This run uses the ASAP7 PDK with modified .lib files. The gates' delay, capacitance and power values were changed, so the results differ from those of the original ASAP7. The other PDK files (.lef, .gds, wire RC) are unchanged.

===== src/rtl/fetch_unit.sv =====
// Instruction fetch unit: one outstanding IMEM read at a time feeding a 2-entry instruction buffer.
// Define FETCH_MISALIGN_CHK_EN to reject misaligned redirect targets instead of force-aligning them.
module fetch_unit #(
    parameter logic [31:0] RESET_PC = 32'h0000_0000
) (
    input  logic        clk,
    input  logic        rst_n,
    output logic        imem_req,
    output logic [31:0] imem_addr,
    input  logic        imem_rvalid,
    input  logic [31:0] imem_rdata,
    input  logic        pcsrc,
    input  logic [31:0] pctarget,
    output logic        instr_valid,
    output logic [31:0] instr,
    output logic [31:0] instr_pc,
    input  logic        instr_ready,
    output logic        fetch_misalign
);
    localparam int unsigned XLEN = 32;
    localparam logic [XLEN-1:0] NOP = 32'h0000_0013;

    typedef enum logic [1:0] {IDLE, ISSUE, WAIT, KILL} state_t;

    state_t          state;
    state_t          state_nxt;
    logic [XLEN-1:0] pc;
    logic [XLEN-1:0] req_addr;
    logic [XLEN-1:0] buf_instr [2];
    logic [XLEN-1:0] buf_pc    [2];
    logic            rd_ptr;
    logic            wr_ptr;
    logic [1:0]      count;

    logic [XLEN-1:0] target_c;
    logic            redirect_c;
    logic            misalign_c;
    logic            issue_c;
    logic            push_c;
    logic            pop_c;

    // Redirect qualification; IDLE never honours a redirect
`ifdef FETCH_MISALIGN_CHK_EN
    assign misalign_c = pcsrc && (state != IDLE) && (pctarget[1:0] != 2'b00);
    assign redirect_c = pcsrc && (state != IDLE) && (pctarget[1:0] == 2'b00);
    assign target_c   = pctarget;
`else
    assign misalign_c = 1'b0;
    assign redirect_c = pcsrc && (state != IDLE);
    assign target_c   = pctarget & ~XLEN'(3);
`endif

    assign issue_c = (state == ISSUE) && (count < 2'd2) && !redirect_c;
    assign push_c  = (state == WAIT) && imem_rvalid && !redirect_c;
    assign pop_c   = instr_valid && instr_ready && !redirect_c;

    // State register
    always_ff @(posedge clk or negedge rst_n) begin
        if (!rst_n) begin
            state <= IDLE;
        end else begin
            state <= state_nxt;
        end
    end

    // Next-state logic; a response seen in KILL retires the killed request
    always_comb begin
        state_nxt = state;
        case (state)
            IDLE:    state_nxt = ISSUE;
            ISSUE:   if (issue_c) state_nxt = WAIT;
            WAIT: begin
                if (imem_rvalid) begin
                    state_nxt = ISSUE;
                end else if (redirect_c) begin
                    state_nxt = KILL;
                end
            end
            KILL:    if (imem_rvalid) state_nxt = ISSUE;
            default: state_nxt = IDLE;
        endcase
    end

    // Outputs
    always_comb begin
        imem_req    = issue_c;
        imem_addr   = issue_c ? pc : '0;
        instr_valid = (count != 2'd0);
        instr       = instr_valid ? buf_instr[rd_ptr] : NOP;
        instr_pc    = instr_valid ? buf_pc[rd_ptr] : '0;
    end

    // PC, instruction buffer and misalign pulse
    always_ff @(posedge clk or negedge rst_n) begin
        if (!rst_n) begin
            pc             <= RESET_PC;
            req_addr       <= '0;
            buf_instr[0]   <= '0;
            buf_instr[1]   <= '0;
            buf_pc[0]      <= '0;
            buf_pc[1]      <= '0;
            rd_ptr         <= 1'b0;
            wr_ptr         <= 1'b0;
            count          <= 2'd0;
            fetch_misalign <= 1'b0;
        end else begin
            fetch_misalign <= misalign_c;
            if (redirect_c) begin
                pc <= target_c;
            end else if (issue_c) begin
                pc       <= pc + XLEN'(4);
                req_addr <= pc;
            end
            if (redirect_c) begin
                rd_ptr <= 1'b0;
                wr_ptr <= 1'b0;
                count  <= 2'd0;
            end else begin
                if (push_c) begin
                    buf_instr[wr_ptr] <= imem_rdata;
                    buf_pc[wr_ptr]    <= req_addr;
                    wr_ptr            <= ~wr_ptr;
                end
                if (pop_c) begin
                    rd_ptr <= ~rd_ptr;
                end
                count <= count + 2'(push_c) - 2'(pop_c);
            end
        end
    end
endmodule


===== config.mk =====
export PLATFORM = asap7
export DESIGN_NAME = fetch_unit
export DESIGN_NICKNAME = d
export VERILOG_FILES = /design/src/rtl/fetch_unit.sv
export SDC_FILE = /design/constraint.sdc
export NUM_CORES = 1
export LEC_CHECK = 0
export BC_NLDM_LIB_FILES = /design/modified/asap7sc7p5t_AO_RVT_FF_nldm_211120.lib /design/modified/asap7sc7p5t_INVBUF_RVT_FF_nldm_220122.lib /design/modified/asap7sc7p5t_OA_RVT_FF_nldm_211120.lib /design/modified/asap7sc7p5t_SIMPLE_RVT_FF_nldm_211120.lib /design/modified/asap7sc7p5t_SEQ_RVT_FF_nldm_220123.lib
export BUFFER_PORTS_ARGS = -buffer_cell BUFx2_ASAP7_75t_R
export CAP_MARGIN = 30
export CORE_MARGIN = 1
export CORE_UTILIZATION = 54
export CORNER = BC
export CTS_CLUSTER_DIAMETER = 20
export CTS_CLUSTER_SIZE = 16
export DETAILED_ROUTE_END_ITERATION = 6
export MAX_ROUTING_LAYER = M5
export PLACE_DENSITY = 0.78
export SLEW_MARGIN = 20
export SYNTH_ARGS = -nofsm -noshare
export SYNTH_HDL_FRONTEND = slang
export SYNTH_SLANG_ARGS = --single-unit

===== constraint.sdc =====
# times in ps, capacitances in fF
create_clock -name clk -period 588 [get_ports clk]
set_input_delay 29.4 -clock clk [delete_from_list [all_inputs] [get_ports clk]]
set_output_delay 29.4 -clock clk [all_outputs]
set_load 1 [all_outputs]

===== asap7_excerpts/config.mk =====
# Some lines of asap7/config.mk
# The design's config.mk overrides what is set with ?=.
export DONT_USE_CELLS          = *x1p*_ASAP7* *xp*_ASAP7*
export DONT_USE_CELLS          += SDF* ICG*
export MIN_ROUTING_LAYER       ?= M2
export MIN_CLK_ROUTING_LAYER   ?= M4
export MAX_ROUTING_LAYER       ?= M7

===== asap7_excerpts/tech.lef =====
# Some lines of asap7/lef/asap7_tech_1x_201209.lef
LAYER M2
  TYPE ROUTING ;
  DIRECTION HORIZONTAL ;
  WIDTH 0.018 ;
  PITCH 0.045 0.036 ;
END M2
LAYER M3
  TYPE ROUTING ;
  DIRECTION VERTICAL ;
  PITCH 0.036 ;
  WIDTH 0.018 ;
END M3
LAYER M4
  TYPE ROUTING ;
  DIRECTION HORIZONTAL ;
  PITCH 0.048 ;
  WIDTH 0.024 ;
END M4
LAYER M5
  TYPE ROUTING ;
  DIRECTION VERTICAL ;
  PITCH 0.048 ;
  WIDTH 0.024 ;
END M5
LAYER M6
  TYPE ROUTING ;
  DIRECTION HORIZONTAL ;
  PITCH 0.064 ;
  WIDTH 0.032 ;
END M6
LAYER M7
  TYPE ROUTING ;
  DIRECTION VERTICAL ;
  PITCH 0.064 ;
  WIDTH 0.032 ;
  TYPE ROUTING ;
  DIRECTION VERTICAL ;
END M7
# Some lines of asap7/lef/asap7sc7p5t_28_R_1x_220121a.lef
SITE asap7sc7p5t
  CLASS CORE ;
  SIZE 0.054 BY 0.270 ;
END asap7sc7p5t

===== asap7_excerpts/setRC.tcl =====
# Some lines of asap7/setRC.tcl
# kohm/um and fF/um, for estimates until the routed wires are extracted.
set_layer_rc -layer M2 -resistance 4.62311E-02 -capacitance 1.84542E-01
set_layer_rc -layer M3 -resistance 3.63251E-02 -capacitance 1.53955E-01
set_layer_rc -layer M4 -resistance 2.03083E-02 -capacitance 1.89434E-01
set_layer_rc -layer M5 -resistance 1.93005E-02 -capacitance 1.71593E-01
set_layer_rc -layer M6 -resistance 1.18619E-02 -capacitance 1.76146E-01
set_layer_rc -layer M7 -resistance 1.25311E-02 -capacitance 1.47030E-01
set_wire_rc -signal -resistance 3.23151E-02 -capacitance 1.73323E-01
set_wire_rc -clock -resistance 5.13971E-02 -capacitance 1.44549E-01

===== asap7_excerpts/modified/cells.lib =====
/* modified .lib: these are not the original PDK's values */
/* Excerpt of the modified library that the flow read. It holds, for a selection of cell families,
   the type with the most instances after synthesis (run 1). Some cells of the worst setup path
   after layout (run 1) are included. Some of that path's arcs have their delay table, with only the
   index points near the path's slews and loads. Further tables are examples, with their first few
   index points only. Units and nominal conditions, the same in each file, are given once. Other
   cells, attributes and tables are omitted. */
/* /design/modified/asap7sc7p5t_AO_RVT_FF_nldm_211120.lib (modified) */
library (asap7sc7p5t_AO_RVT_FF_nldm_211120) {
  delay_model : table_lookup;
  capacitive_load_unit (1,ff);
  leakage_power_unit : "1pW";
  time_unit : "1ps";
  voltage_unit : "1V";
  nom_voltage : 0.77;
  lu_table_template (delay_template_7x7_x1) {
    variable_1 : input_net_transition;
    variable_2 : total_output_net_capacitance;
  }
  cell (AO21x1_ASAP7_75t_R) {
    area : 0.08748;
    leakage_power () {
      value : 100.879;
    }
    pin (Y) {
      direction : output;
      function : "(A1 * A2) + (B)";
      max_capacitance : 46.08;
      timing () {
        related_pin : "A1";
        timing_sense : positive_unate;
        timing_type : combinational;
        cell_rise (delay_template_7x7_x1) {
          index_1 ("5, 10");
          index_2 ("0.72, 1.44");
          values ( \
            "10.9519, 12.9723", \
            "11.7317, 13.7554" \
          );
        }
      }
    }
    pin (A1) {
      direction : input;
      capacitance : 0.638608;
    }
    pin (A2) {
      direction : input;
      capacitance : 0.653198;
    }
    pin (B) {
      direction : input;
      capacitance : 0.653497;
    }
  }
}
/* /design/modified/asap7sc7p5t_INVBUF_RVT_FF_nldm_220122.lib (modified) */
library (asap7sc7p5t_INVBUF_RVT_FF_nldm_211120) {
  lu_table_template (delay_template_7x7_x1) {
    variable_1 : input_net_transition;
    variable_2 : total_output_net_capacitance;
  }
  cell (BUFx2_ASAP7_75t_R) {
    area : 0.0729;
    leakage_power () {
      value : 80.8901;
    }
    pin (Y) {
      direction : output;
      function : "A";
      max_capacitance : 92.16;
      timing () {
        related_pin : "A";
        timing_sense : positive_unate;
        timing_type : combinational;
        cell_rise (delay_template_7x7_x1) {
          index_1 ("10, 20, 40");
          index_2 ("1.44, 2.88, 5.76");
          values ( \
            "13.6562, 15.8478, 19.7462", \
            "16.2523, 18.4302, 22.3187", \
            "19.7768, 22.0248, 25.9262" \
          );
        }
      }
    }
    pin (A) {
      direction : input;
      capacitance : 0.703991;
    }
  }
  cell (INVx1_ASAP7_75t_R) {
    area : 0.04374;
    leakage_power () {
      value : 20.8744;
    }
    pin (Y) {
      direction : output;
      function : "!A";
      max_capacitance : 46.08;
      timing () {
        related_pin : "A";
        timing_sense : negative_unate;
        timing_type : combinational;
        cell_fall (delay_template_7x7_x1) {
          index_1 ("40, 80");
          index_2 ("1.44, 2.88");
          values ( \
            "15.62, 22.4332", \
            "19.83, 28.8252" \
          );
        }
      }
    }
    pin (A) {
      direction : input;
      capacitance : 0.868319;
    }
  }
  cell (INVx2_ASAP7_75t_R) {
    area : 0.05832;
    pin (Y) {
      direction : output;
      function : "!A";
      max_capacitance : 92.16;
      timing () {
        related_pin : "A";
        timing_sense : negative_unate;
        timing_type : combinational;
        cell_rise (delay_template_7x7_x1) {
          index_1 ("5, 10, 20");
          index_2 ("46.08, 92.16");
          values ( \
            "76.4542, 149.153", \
            "78.4436, 151.067", \
            "82.4887, 155.08" \
          );
        }
      }
    }
    pin (A) {
      direction : input;
      capacitance : 1.67697;
    }
  }
}
/* /design/modified/asap7sc7p5t_OA_RVT_FF_nldm_211120.lib (modified) */
library (asap7sc7p5t_OA_RVT_FF_nldm_211120) {
  lu_table_template (delay_template_7x7_x1) {
    variable_1 : input_net_transition;
    variable_2 : total_output_net_capacitance;
  }
  cell (OA211x2_ASAP7_75t_R) {
    area : 0.11664;
    leakage_power () {
      value : 101.08;
    }
    pin (Y) {
      direction : output;
      function : "(A1 * B * C) + (A2 * B * C)";
      max_capacitance : 92.16;
      timing () {
        related_pin : "A1";
        timing_sense : positive_unate;
        timing_type : combinational;
        cell_rise (delay_template_7x7_x1) {
          index_1 ("5, 10");
          index_2 ("1.44, 2.88");
          values ( \
            "30.5872, 35.1447", \
            "32.8303, 37.2366" \
          );
        }
      }
    }
    pin (A1) {
      direction : input;
      capacitance : 0.681869;
    }
    pin (A2) {
      direction : input;
      capacitance : 0.718728;
    }
    pin (B) {
      direction : input;
      capacitance : 0.550641;
    }
    pin (C) {
      direction : input;
      capacitance : 0.563549;
    }
  }
}
/* /design/modified/asap7sc7p5t_SIMPLE_RVT_FF_nldm_211120.lib (modified) */
library (asap7sc7p5t_SIMPLE_RVT_FF_nldm_250407) {
  lu_table_template (delay_template_7x7) {
    variable_1 : input_net_transition;
    variable_2 : total_output_net_capacitance;
  }
  power_lut_template (power_template_7x7) {
    variable_1 : input_transition_time;
    variable_2 : total_output_net_capacitance;
  }
  cell (AND2x2_ASAP7_75t_R) {
    area : 0.08748;
    cell_leakage_power : 80.4228;
    leakage_power () {
      value : 80.4228;
    }
    pin (Y) {
      direction : output;
      function : "(A * B)";
      max_capacitance : 92.16;
      timing () {
        related_pin : "B";
        timing_sense : positive_unate;
        timing_type : combinational;
        cell_rise (delay_template_7x7) {
          index_1 ("160, 320");
          index_2 ("1.44, 2.88");
          values ( \
            "31.945, 34.7318", \
            "37.9542, 41.1303" \
          );
        }
      }
      internal_power () {
        related_pin : "B";
        rise_power (power_template_7x7) {
          index_1 ("5, 10, 20");
          index_2 ("1.44, 2.88");
          values ( \
            "0.467754, 0.483374", \
            "0.460681, 0.474334", \
            "0.45178, 0.460225" \
          );
        }
      }
    }
    pin (A) {
      direction : input;
      capacitance : 0.480698;
    }
    pin (B) {
      direction : input;
      capacitance : 0.490459;
    }
  }
  cell (NAND2x1_ASAP7_75t_R) {
    area : 0.08748;
    cell_leakage_power : 56.2276;
    leakage_power () {
      value : 56.2276;
    }
    pin (Y) {
      direction : output;
      function : "(!A) + (!B)";
      max_capacitance : 46.08;
      timing () {
        related_pin : "A";
        timing_sense : negative_unate;
        timing_type : combinational;
        cell_rise (delay_template_7x7) {
          index_1 ("5, 10, 20");
          index_2 ("0.72, 1.44");
          values ( \
            "7.44474, 9.36691", \
            "9.01822, 10.9519", \
            "11.8025, 14.1033" \
          );
        }
      }
      internal_power () {
        related_pin : "B";
        rise_power (power_template_7x7) {
          index_1 ("5, 10, 20");
          index_2 ("0.72, 1.44, 2.88");
          values ( \
            "0.204604, 0.223698, 0.241169", \
            "0.186611, 0.203177, 0.222446", \
            "0.18025, 0.19016, 0.203456" \
          );
        }
      }
    }
    pin (A) {
      direction : input;
      capacitance : 0.992662;
    }
    pin (B) {
      direction : input;
      capacitance : 0.994106;
    }
  }
  cell (NOR2x1_ASAP7_75t_R) {
    area : 0.08748;
    cell_leakage_power : 33.4872;
    leakage_power () {
      value : 33.4872;
    }
    pin (Y) {
      direction : output;
      function : "(!A * !B)";
      max_capacitance : 46.08;
      timing () {
        related_pin : "A";
        timing_sense : negative_unate;
        timing_type : combinational;
        cell_rise (delay_template_7x7) {
          index_1 ("5, 10");
          index_2 ("0.72, 1.44, 2.88");
          values ( \
            "6.24663, 7.9858, 11.3874", \
            "7.36866, 9.16334, 12.5819" \
          );
        }
      }
    }
    pin (A) {
      direction : input;
      capacitance : 0.91513;
    }
    pin (B) {
      direction : input;
      capacitance : 0.92752;
    }
  }
  cell (OR3x1_ASAP7_75t_R) {
    area : 0.08748;
    cell_leakage_power : 67.7102;
    leakage_power () {
      value : 67.7102;
    }
    pin (Y) {
      direction : output;
      function : "(A) + (B) + (C)";
      max_capacitance : 46.08;
    }
    pin (A) {
      direction : input;
      capacitance : 0.784434;
    }
    pin (B) {
      direction : input;
      capacitance : 0.735824;
    }
    pin (C) {
      direction : input;
      capacitance : 0.775522;
    }
  }
  cell (OR4x2_ASAP7_75t_R) {
    area : 0.11664;
    pin (Y) {
      direction : output;
      function : "(A) + (B) + (C) + (D)";
      max_capacitance : 92.16;
      timing () {
        related_pin : "A";
        timing_sense : positive_unate;
        timing_type : combinational;
        cell_fall (delay_template_7x7) {
          index_1 ("20, 40");
          index_2 ("1.44, 2.88");
          values ( \
            "34.0789, 37.6082", \
            "40.1556, 43.692" \
          );
        }
      }
    }
    pin (A) {
      direction : input;
      capacitance : 0.788344;
    }
    pin (B) {
      direction : input;
      capacitance : 0.736764;
    }
    pin (C) {
      direction : input;
      capacitance : 0.73402;
    }
    pin (D) {
      direction : input;
      capacitance : 0.755658;
    }
  }
  cell (TIEHIx1_ASAP7_75t_R) {
    area : 0.04374;
    cell_leakage_power : 1.05511;
    leakage_power () {
      value : 1.05511;
    }
    pin (H) {
      direction : output;
      function : "1";
    }
  }
  cell (XNOR2x1_ASAP7_75t_R) {
    area : 0.17496;
    cell_leakage_power : 100.277;
    leakage_power () {
      value : 100.277;
    }
    pin (Y) {
      direction : output;
      function : "(A * B) + (!A * !B)";
      max_capacitance : 46.08;
      timing () {
        related_pin : "A";
        timing_sense : non_unate;
        timing_type : combinational;
        cell_rise (delay_template_7x7) {
          index_1 ("5, 10, 20");
          index_2 ("0.72, 1.44");
          values ( \
            "10.527, 13.3399", \
            "12.7538, 15.5136", \
            "16.2698, 19.6911" \
          );
        }
      }
    }
    pin (A) {
      direction : input;
      capacitance : 1.91659;
    }
    pin (B) {
      direction : input;
      capacitance : 1.93713;
    }
  }
}
/* /design/modified/asap7sc7p5t_SEQ_RVT_FF_nldm_220123.lib (modified) */
library (asap7sc7p5t_SEQ_RVT_FF_nldm_220123) {
  lu_table_template (delay_template_7x7) {
    variable_1 : input_net_transition;
    variable_2 : total_output_net_capacitance;
  }
  power_lut_template (passive_power_template_7x1) {
    variable_1 : input_transition_time;
  }
  cell (DFFASRHQNx1_ASAP7_75t_R) {
    area : 0.37908;
    leakage_power () {
      value : 165.884;
    }
    pin (QN) {
      direction : output;
      function : "IQN";
      max_capacitance : 46.08;
      timing () {
        related_pin : "CLK";
        timing_sense : non_unate;
        timing_type : rising_edge;
        cell_rise (delay_template_7x7) {
          index_1 ("5, 10, 20, 40");
          index_2 ("2.88, 5.76, 11.52");
          values ( \
            "62.9753, 76.1374, 98.5271", \
            "65.0534, 78.2128, 100.653", \
            "68.7359, 81.8993, 104.331", \
            "74.0784, 87.2409, 109.663" \
          );
        }
      }
    }
    pin (CLK) {
      direction : input;
      capacitance : 0.467931;
      internal_power () {
        when : "(!D * !RESETN * !SETN * !QN)";
        rise_power (passive_power_template_7x1) {
          index_1 ("5, 10, 20");
          values ( \
            "0.291015, 0.286804, 0.282726" \
          );
        }
      }
    }
    pin (D) {
      direction : input;
      capacitance : 0.579789;
    }
    pin (RESETN) {
      direction : input;
      capacitance : 0.746705;
    }
    pin (SETN) {
      direction : input;
      capacitance : 1.08295;
    }
    ff (IQN,IQNN) {
      clear : "!SETN";
      clocked_on : "CLK";
      next_state : "!D";
      preset : "!RESETN";
    }
  }
}

# results with the modified .lib
## Use of the excerpt's cells after synthesis (run 1)

Instances and area:

| cell type | number | total area (um^2) |
|---|---|---|
| DFFASRHQNx1 | 190 | 72.025 |
| NAND2x1 | 110 | 9.623 |
| AND2x2 | 108 | 9.448 |
| INVx1 | 101 | 4.418 |
| AO21x1 | 96 | 8.398 |
| BUFx2 | 68 | 4.957 |
| OA211x2 | 59 | 6.882 |
| NOR2x1 | 51 | 4.461 |
| OR3x1 | 18 | 1.575 |
| XNOR2x1 | 1 | 0.175 |
| INVx2 | 1 | 0.058 |
| TIEHIx1 | 1 | 0.044 |
| types not in the excerpt (19) | 193 | 21.549 |
| all cells | 997 | 143.613 |

## Slew, load and delay along the final worst setup path (run 1)

Extracted parasitics: loads include the wires, and delays are computed at the effective capacitance, not at the whole load.

| launch | value |
|---|---|
| kind | register to output |
| launch clock arrival | 63.5 ps |

Arc by arc:

| cell type | arc | edges | wire delay to the input (ps) | slew at the input (ps) | fanout | load capacitance (fF) | cell delay (ps) |
|---|---|---|---|---|---|---|---|
| DFFASRHQNx1 | CLK -> QN | rise -> rise | 0.0 | 12.8 | 5 | 5.73 | 78.8 |
| INVx1 | A -> Y | rise -> fall | 0.6 | 60.6 | 3 | 2.51 | 23.6 |
| OR4x2 | A -> Y | fall -> fall | 0.2 | 30.8 | 2 | 2.66 | 40.3 |
| INVx2 | A -> Y | fall -> rise | 0.3 | 17.0 | 72 | 49.19 | 73.6 |
| AND2x2 | B -> Y | rise -> rise | 27.7 | 211.7 | 2 | 1.44 | 33.9 |
| BUFx2 | A -> Y | rise -> rise | 0.1 | 12.9 | 1 | 1.17 | 14.0 |

| at the end point | value |
|---|---|
| arrival time | 356.4 ps |
| data required time | 558.6 ps |
| setup slack | 202.2 ps |

# results with the modified .lib
==> results of run 1 <==
==> sequential cells by signal, summed over array words and instances, names as in the netlist <==
register / flops
pc: 30
req_addr: 30
buf_instr: 64
buf_pc: 60
state: 2
count: 2
wr_ptr: 1
rd_ptr: 1
==> what timing repair did <==
action,CTS,global route
gates resized for setup,0,0
hold endpoints to repair,144,7
hold buffers,177,7
==> layout by cell type (no fill, tap or decap), drive strengths merged, types with 9 or more instances in the layout <==
cell type,instances
AND2,108
AO21,96
AO32,9
AOI21,48
BUF,375
DFFASRHQN,190
INV,116
NAND2,110
NOR2,51
OA21,56
OA211,59
OR3,19
OR4,17
TIEHI,190
==> worst paths after layout <==
path,startpoint,end,slack (ps),depth (start not counted)
setup / recovery,count[1],imem_addr[10],202,5
hold / removal,pctarget[7],pc[7],2,5
setup reg to reg,count[1],pc[18],230,7
hold reg to reg,buf_pc[44],buf_pc[44],50,1
max in group asynchronous,rst_n,buf_instr[32],498,6
min in group asynchronous,rst_n,buf_instr[29],8,5
==> worst register-to-register path, stage delays in order (launching register included) <==
cell	delay (ps)
DFFASRHQNx1	79
INVx1	24
OR4x2	40
INVx2	74
OA21x2	69
OA21x2	27
AO221x1	15
BUFx2	13
==> kinds of logic after synthesis <==
family                 synth area share
AND/OR/NAND/NOR                  0.2034
AO/OA/AOI/OAI                    0.2211
flip-flops                       0.5015
buffers and inverters           0.06995
XOR/XNOR                       0.003452
other                         0.0006091
==> power by group <==
group	internal [mW]	switching [mW]	leakage, nW	total [mW]
clock network	0.121	0.196	3.61	0.317
registers	0.594	0.162	19.3	0.756
logic	0.239	0.246	66.0	0.485
==> routing by layer <==
layer | share of wire | GRT usage | routed length [um] | vias up
M6 | 0 | - | 0 | 0
M2 | 0.38 | 0.2698 | 1137 | 5944
M7 | 0 | - | 0 | -
M4 | 0.097 | 0.02271 | 288 | 84
M1 | - | - | - | 4103
M5 | 0.025 | 0.02525 | 74 | 0
M3 | 0.49 | 0.2126 | 1470 | 701
==> metrics by stage <==
step                      cell area, sq um  hold slack [ps]  total power [mW]
after detailed placement             164.7            34.93             1.182
after global placement               162.4            36.18             1.169
final                                183.2            1.992             1.558
after CTS                            182.2           0.2139             1.554
after global routing                 183.2          0.01252             1.613
after floorplan                      152.1            6.411             1.096
==> area by class of cell <==
| type | count | share of cell area |
|---|---|---|
| clock buffers | 18 | 0.01903 |
| clock inverters | 14 | 0.006368 |
| inverters | 102 | 0.02444 |
| multi-input cells | 628 | 0.3363 |
| flip-flops and latches | 190 | 0.3932 |
| well taps | 120 | 0.01911 |
| tie cells | 195 | 0.04657 |
| repair buffers | 357 | 0.1550 |
==> summary.txt, run 1 <==
Worst-Skew Late Latency: 67 ps
Fin nets: 1560
FILL cells: 1453
Cell taking the most area after synthesis: DFFASRHQNx1
Initial Utilization: 0.5454
CTS H-tree depth: 4
Row Count: 60
Area of the multi-input gates: 61.59 sq um
CP Launch Type: register
Clock Tree Buf Depth: 2
Clock skew: 6.734 ps
Pre-CTS setup slack: 249.7 ps
Syn-to-layout area delta: 27.53%
Largest net degree at the start of global routing: 98
Clock sink total: 190
Cell with the most instances after synthesis: DFFASRHQNx1
DRT iter0 DRCs: 282
Slowest cell on crit path: DFFASRHQNx1
Final-report hold violation count: 0
Postcts setup bufs: 0
Synth Register Bits: 190
Mapped Cells: 997
CP cell instances: INVx1 -> OR4x2 -> INVx2 -> AND2x2 -> BUFx2
Crit path max-delay family: buffers and inverters
Fin Setup TNS: 0 ps
First-pass GRT wire length: 4.850 mm
Chip height: 18.31 um
Critical path data arrival time: 356 ps
CTS buffer count: 17
Layout Utilization: 0.6956
Fraction of layout cells with a size suffix above 1: 0.4209
Highest clock rate: 2.592 GHz
Ys flop type: DFFASRHQNx1
Final Non-Filler Cells: 1624
Period Utilization, post-route: 0.6562
Worst Tran Pin Value: 212.4 ps
Setup ws final: 202.2 ps
Post-route ant nets: 0
Antenna diode count: 0
I/O Buffers: 160
Ports: 168
Placed cell count: 1407
Area contributors post-synth: DFFASRHQNx1, NAND2x1, AND2x2
Relative slew margins: 0.3362
TritonCTS clock tree: done
Hold WC Path Type: in2reg
Peak VDD IR: 3976 uV
Routed WL per cell: 1.829 um
Crit-path max cell delay: 79 ps
Die area: 335.1 sq um
DRC: 0
Asr flop ratio synth: 1.000
Syn avg cell area: 0.1440 sq um
GRT overflow: 0
Status: complete, no violations
Reg area: 72.03 sq um
Width of the die: 18.31 um
Final Max Tran Viols: 0
Final WL: 2.970 mm
Critical path class: reg2out
Yosys top cell area share: 0.5015
PwrDens: 8507 nW/um^2
Final Setup Violations: 0
Unique cell type count in the Yosys netlist: 31
Commonest cells in the netlist: DFFASRHQNx1, NAND2x1, AND2x2, INVx1, AO21x1
Clock Pin Slew Worst Setup and Hold Paths: 14 ps
CP max FO: 72
Core footprint: 263.3 sq um
Pleak: 88.88 nW
Final min period: 385.8 ps
YS warnings: 1
Worst path required time: 559 ps
Vias per inst: 6.670
Max Cap Viol: 0
Post-DP HPWL: 1.922 mm
Gr usage total: 0.1405
Clock root buffer master: BUFx4
Placer Congestion: 0.5591
Iteration count of the initial detailed-routing pass: 4
Via Count: 10830
Vias in the first global route: 9953
Sequential area share after synthesis: 0.5015
Buf+Inv Stages, Crit Path: 3
Post-Syn Area: 143.6 sq um
Critical path capture point type: output pin
RSZ-0062 raised after global routing: false
Power figures use the tool's default switching activity.
==> run 2, diff against run 1 <==
CORE_UTILIZATION = 52   (was 54)
clock period = 310 ps   (was 588 ps; I/O delays follow)
# results with the modified .lib
==> run 2 against run 1 <==
  * The flow now finishes with violations (negative hold slack)
  * Flip-flop and latch count unchanged
  * Clock power up 94%
  * First-iteration DRC count down 6.7%
  * Routed wire length up 7.4%
  * Largest cell class unchanged
  * Combinational power up 100%
  * Critical path depth up 2
  * Setup slack worse by 190 ps
==> summary.txt, run 2 (synthesis results as in run 1) <==
Max Cap Viol: 0 (unchanged)
Largest regs: buf_instr x64, buf_pc x60
Gr usage total: 0.1467 (+0.006156)
Ports: 168 (unchanged)
Critical path capture point type: register
Iteration count of the initial detailed-routing pass: 4 (unchanged)
GRT overflow: 0 (unchanged)
Fin nets: 1665 (+6.7%)
RSZ-0062 raised after global routing: false
Fraction of layout cells with a size suffix above 1: 0.4593 (+0.03841)
Final min period: 299.5 ps
CP Launch Type: register
Vias in the first global route: 10600 (+6.5%)
R2R Path End: pc[31]
First-pass GRT wire length: 5.140 mm (+6.0%)
I/O Buffers: 160 (unchanged)
CP max FO: 23 (-68%)
RR Startpoint: state[1]
Final WL: 3.190 mm (+7.4%)
FILL cells: 1339 (-7.8%)
Pleak: 91.39 nW (+2.8%)
Final Max Tran Viols: 0 (unchanged)
M4 WL: 376 um (+31%)
Final Setup Violations: 0 (unchanged)
Commonest non-fill, non-tap cell in the layout: BUFx2
Placed cell count: 1421 (+1.0%)
Clock skew: 6.232 ps (-0.5017 ps)
Worst Tran Pin Value: 144.2 ps (-68.17 ps)
Post-DP HPWL: 2.001 mm (+4.1%)
Placer Congestion: 0.5742 (+2.7%)
CTS buffer count: 17 (unchanged)
Most frequent cells in the layout: BUFx2, DFFASRHQNx1, TIEHIx1
Worst path required time: 371 ps (-188 ps)
Period Utilization, post-route: 0.9663
CTS H-tree depth: 4 (unchanged)
Fin Setup TNS: 0 ps (unchanged)
Core footprint: 273.0 sq um (+3.7%)
Largest register FFs: 64 (unchanged)
Hold WC Path Type: in2async
Final Hold Slack: -1.183 ps (-3.175 ps)
Largest net degree at the start of global routing: 86 (-12%)
Width of the die: 18.62 um (+1.7%)
Vias per inst: 6.633 (-0.56%)
Post-route ant nets: 0 (unchanged)
Clock sink total: 190 (unchanged)
Register with the most flip-flops: buf_instr
TritonCTS clock tree: done
Clock Pin Slew Worst Setup and Hold Paths: 16 ps (+2 ps)
M2 wire length: 1.132 mm (-0.44%)
PwrDens: 15880 nW/um^2 (+87%)
Antenna diode count: 0 (unchanged)
Worst-Skew Late Latency: 66 ps (about the same)
Highest clock rate: 3.338 GHz
Status: finished with violations
Initial Utilization: 0.5260 (-0.01943)
Setup slack, reg-to-reg: 10 ps (-220 ps)
Peak VDD IR: 8480 uV (+110%)
Final-report hold violation count: 4 (+4)
Final Non-Filler Cells: 1731 (+6.6%)
Critical path data arrival time: 360 ps (+4 ps)
Chip height: 18.62 um (+1.7%)
Critical path class: reg2reg
DRC: 0 (unchanged)
Die area: 346.6 sq um (+3.4%)
M3 wire length: 1.610 mm (+9.5%)
Logic depth of the worst register-to-register path: 7 (unchanged)
Relative slew margins: 0.5493 (+0.2130)
Row Count: 61 (+1.7%)
DRT iter0 DRCs: 263 (-6.7%)
Routed WL per cell: 1.843 um (+0.77%)
Clock Tree Buf Depth: 2 (unchanged)
Clock root buffer master: BUFx4
Syn-to-layout area delta: 32.35%
Via Count: 11480 (+6.0%)
Failing checks: negative hold slack
[run 2: critical path, stage by stage, from the launching register on]
cell	delay [ps]
DFFASRHQNx1	69
INVx1	24
OR4x2	50
BUFx3	27
AND2x2	42
OA21x2	43
AO221x1	21
BUFx2	13
[run 2: per-layer routing]
layer | global-route usage | up-vias | part of all wire
M1 | - | 4313 | -
M2 | 0.2680 | 6276 | 0.35
M3 | 0.2317 | 801 | 0.50
M4 | 0.02956 | 91 | 0.12
M5 | 0.02239 | 0 | 0.022
M6 | - | 0 | 0
M7 | - | - | 0
[run 2: worst max path at each step]
| stage | cells after the start | start | end |
|---|---|---|---|
| 3_5_place_dp | 7 | state[1] | pc[3] |
| 5_1_grt | 6 | state[1] | imem_addr[10] |
| 3_3_place_gp | 7 | state[1] | pc[3] |
| 2_1_floorplan | 6 | pc[2] | pc[27] |
| 6_report | 7 | state[1] | pc[31] |
| 4_1_cts | 6 | state[1] | imem_addr[15] |
[run 2: report_power, final]
group / leakage [nW] / switching [mW] / internal [mW]
Sequential: 19.3 / 0.303 / 1.13
Combinational: 68.5 / 0.497 / 0.475
Clock: 3.65 / 0.389 / 0.227
Total: 91.4 / 1.19 / 1.83
[run 2: layout make-up]
class / count / area, sq um / share of cell area
multi-input combinational: 628 / 61.64 / 0.3243
timing repair inverter: 1 / 0.05832 / 0.0003068
sequential: 190 / 72.03 / 0.3790
timing repair buffer: 461 / 34.58 / 0.1820
clock buffer: 17 / 3.368 / 0.01772
tie: 195 / 8.529 / 0.04488
inverter: 102 / 4.520 / 0.02378
clock inverter: 15 / 1.779 / 0.009359
tap: 122 / 3.558 / 0.01872
[run 2: repair_timing]
item                                    4_1_cts  5_1_grt
endpoints found under the hold margin       205       17
cloned                                        0        1
pin swaps                                     0        1
setup buffers                                 0        2
endpoints found under the setup margin       20       58
hold buffers                                269        6
resized for setup                             4        6
[run 2: metrics by stage]
stage / hold slack [ps] / power (mW) / worst slack [ps] / utilization / area (sq um)
final: -1.183 / 3.018 / 10.46 / 0.6961 / 190.1
after floorplan: -7.489 / 2.079 / 55.10 / - / 152.1
after global placement: 18.89 / 2.222 / 37.53 / 0.6022 / 164.4
after detailed placement: 17.65 / 2.242 / 35.44 / 0.6022 / 164.4
after global routing: 0.1250 / 3.122 / 2.528 / 0.6961 / 190.1
after CTS: 0.001790 / 2.999 / 2.937 / 0.6931 / 189.2
==> run 3, diff against run 2 <==
ABC_AREA = 1   (was not set)
CORE_MARGIN = 1.5   (was 1)
CORE_UTILIZATION = 53   (was 52)
CTS_BUF_LIST = BUFx16f_ASAP7_75t_R   (was not set)
PLACE_DENSITY = 0.79   (was 0.78)
# results with the modified .lib
==> run 3 against run 2 <==
  * The flow now finishes without violations
  * Cell count rose by 0.81%
  * Clock power is 25% higher
  * Die area is 16% higher
  * Worst hold slack improved by 5.5 ps
  * Synthesized cell count rose by 11%
==> summary.txt, run 3 <==
Status: complete, no violations
Syn-to-layout area delta: 25.86%
Global routing's busiest layer: M2
Period Utilization, post-route: 0.9837 (+0.01746)
Net Switching: 1.994 mW (+68%)
Relative slew margins: 0.4959 (-0.05334)
Pre-CTS setup slack: 55.09 ps (+19.65 ps)
Width of the die: 20.05 um (+7.7%)
Chip height: 20.05 um (+7.7%)
Row Count: 62 (+1.6%)
Crit-path max cell delay: 81 ps (+12 ps)
Worst Hold Depth: 6
Gr usage total: 0.1341 (-0.01261)
PwrDens: 22770 nW/um^2 (+43%)
GR Util M3: 0.2173 (-0.01438)
Syn avg cell area: 0.1397 sq um (-3.0%)
Hold WC Path Type: in2reg
Commonest non-fill, non-tap cell in the layout: BUFx2
Largest regs: buf_instr x64, buf_pc x60
Post-DP HPWL: 2.280 mm (+14%)
Clock Pin Slew Worst Setup and Hold Paths: 10 ps (-6 ps)
Dpl cell area: 174.1 sq um (+5.9%)
FILL cells: 1423 (+6.3%)
CP max FO: 68 (+200%)
Final min period: 305.0 ps (+5.414 ps)
DRC: 0 (unchanged)
Largest register FFs: 64 (unchanged)
Pleak: 87.24 nW (-4.5%)
Clk pwr share: 0.174 (-0.030)
Unique cell type count in the Yosys netlist: 32 (+3.2%)
Final WL: 3.400 mm (+6.6%)
Clock root buffer master: BUFx16f
Iteration count of the initial detailed-routing pass: 4 (unchanged)
Vias in the first global route: 10790 (+1.8%)
Comb pwr share: 0.479 (+0.157)
Worst-Skew Late Latency: 50 ps (-16 ps)
Via Count: 11440 (-0.32%)
Area contributors post-synth: DFFASRHQNx1, NOR2x1, AO21x1
Routed WL per cell: 1.948 um (+5.7%)
Most frequent cells in the layout: BUFx2, DFFASRHQNx1, TIEHIx1
Yosys top cell area share: 0.4675 (-0.03399)
Worst path required time: 295 ps (-76 ps)
Final-report hold violation count: 0 (-4)
DRT iter0 DRCs: 330 (+25%)
Worst Tran Pin Value: 161.3 ps (+17.07 ps)
Layout Utilization: 0.6809 (-0.01521)
Int Power: 2.421 mW (+32%)
Initial Utilization: 0.5410 (+0.01504)
Commonest cells in the netlist: DFFASRHQNx1, NOR2x1, AO21x1, NAND2x1, INVx1
Clock sink total: 190 (unchanged)
I/O Buffers: 160 (unchanged)
Asr flop ratio synth: 1.000 (unchanged)
RR Startpoint: state[0]
Register with the most flip-flops: buf_instr
Mapped Cells: 1103 (+11%)
Final Setup Violations: 0 (unchanged)
Post-Syn Area: 154.1 sq um (+7.3%)
Core footprint: 284.7 sq um (+4.3%)
Sequential area share after synthesis: 0.4675 (-0.03399)
RSZ-0062 raised after global routing: false
Logic depth of the worst register-to-register path: 5 (-2)
Placer Congestion: 0.5919 (+3.1%)
First-pass GRT wire length: 5.439 mm (+5.8%)
Fraction of layout cells with a size suffix above 1: 0.3091 (-0.1502)
R2R Path End: buf_pc[6]
Clock Tree Buf Depth: 2 (unchanged)
Critical path class: reg2out
GR Util M2: 0.2327 (-0.03537)
Fin nets: 1677 (+0.72%)
Final Max Tran Viols: 0 (unchanged)
Largest net degree at the start of global routing: 93 (+8.1%)
GRT M4 Usage: 0.02553 (-0.004036)
Reg power frac: 0.347 (-0.127)
Slowest cell on crit path: OA211x2
Ports: 168 (unchanged)
CP Launch Type: register
Total power: 4.414 mW (+46%)
Critical path capture point type: output pin
Max Cap Viol: 0 (unchanged)
Setup ws final: 5.041 ps (-5.414 ps)
CP cell instances: BUFx6f -> OA211x2 -> BUFx2
Post-route ant nets: 0 (unchanged)
Die area: 401.9 sq um (+16%)
Clock skew: 5.986 ps (-0.2458 ps)
Setup slack, reg-to-reg: 54 ps (+44 ps)
Hold wc startpoint: instr_ready
CTS H-tree depth: 4 (unchanged)
Synth Register Bits: 190 (unchanged)
Fin Setup TNS: 0 ps (unchanged)
GRT overflow: 0 (unchanged)
Cell taking the most area after synthesis: DFFASRHQNx1
Critical path data arrival time: 289 ps (-71 ps)
YS warnings: 1 (unchanged)
Highest clock rate: 3.279 GHz (-1.8%)
Cell with the most instances after synthesis: DFFASRHQNx1
Final Cell Area: 193.9 sq um (+2.0%)
Sw Share: 0.4517 (+0.05746)
Hold path endpoint: rd_ptr
Antenna diode count: 0 (unchanged)
Ys flop type: DFFASRHQNx1
Peak VDD IR: 12500 uV (+47%)
CTS buffer count: 17 (unchanged)
TritonCTS clock tree: done
Vias per inst: 6.558 (-1.1%)
## run 3: changes by cell type after synthesis, sizes merged, moves of 19 or more
| cell | previous run | this run |
|---|---|---|
| AND2 | 108 | 4 |
| AND3 | 8 | 38 |
| AO21 | 96 | 170 |
| AOI21 | 48 | 6 |
| INV | 102 | 143 |
| NAND2 | 110 | 155 |
| NAND3 | 0 | 21 |
| NOR2 | 51 | 193 |
| OA21 | 56 | 1 |
| OR3 | 19 | 0 |
## run 3: what timing repair did
action	in CTS	in global routing
resized for setup	0	0
endpoints found under the hold margin	127	7
setup buffers	1	0
hold buffers	179	1
endpoints found under the setup margin	9	0
## run 3: logic make-up after synthesis
family / count (synthesis) / share of synthesized area
compound gates: 273 / 0.1785
xor+xnor: 4 / 0.004164
buf+inv: 211 / 0.08083
flops: 190 / 0.4675
other cells: 2 / 0.0005679
simple gates: 423 / 0.2684
## run 3: stage by stage
stage          hold slack [ps]  cells
6_report                 4.355   1745
5_1_grt                  2.810   1745
4_1_cts                 0.8920   1744
3_5_place_dp             13.32   1532
3_3_place_gp             13.45   1532
2_1_floorplan           -7.489   1296
## run 3: cell type report
type / count / area [sq um] / share of cell area
flip-flops and latches: 190 / 72.03 / 0.3715
multi-input cells: 700 / 69.55 / 0.3587
repair buffers: 361 / 27.10 / 0.1398
tie cells: 195 / 8.529 / 0.04399
inverters: 143 / 6.488 / 0.03346
clock buffers: 17 / 5.453 / 0.02812
well taps: 124 / 3.616 / 0.01865
clock inverters: 15 / 1.123 / 0.005790
## run 3: worst max path at each step
stage / cells after the start / slack [ps] / start / to
2_1_floorplan: 7 / 86 / count[1] / count[0]
3_3_place_gp: 6 / 56 / state[1] / imem_addr[9]
3_5_place_dp: 6 / 55 / state[1] / imem_addr[3]
4_1_cts: 6 / 10 / count[1] / imem_addr[3]
5_1_grt: 6 / 3 / count[1] / imem_addr[9]
6_report: 3 / 5 / rd_ptr / instr[31]
## run 3: worst max-delay path: cells and delay by family, from the launching register on
family                 cells  cell delay (ps)
AO/OA/AOI/OAI              1               81
buffers and inverters      2               45
flip-flops                 1               68
## run 3: routing by layer
layer / vias up / wire length (um)
M7: - / 0
M6: 0 / 0
M5: 0 / 106
M4: 94 / 416
M3: 788 / 1732
M2: 6205 / 1144
M1: 4357 / -
## run 3: power groups by stage
stage | clock [mW] | sequential (mW) | combinational [mW]
final | 0.767 | 1.53 | 2.11
after floorplan | 0 | 1.51 | 1.59
after global placement | 0 | 1.54 | 1.94
after CTS | 0.772 | 1.53 | 2.11
after detailed placement | 0 | 1.55 | 1.97
after global routing | 0.797 | 1.55 | 2.24
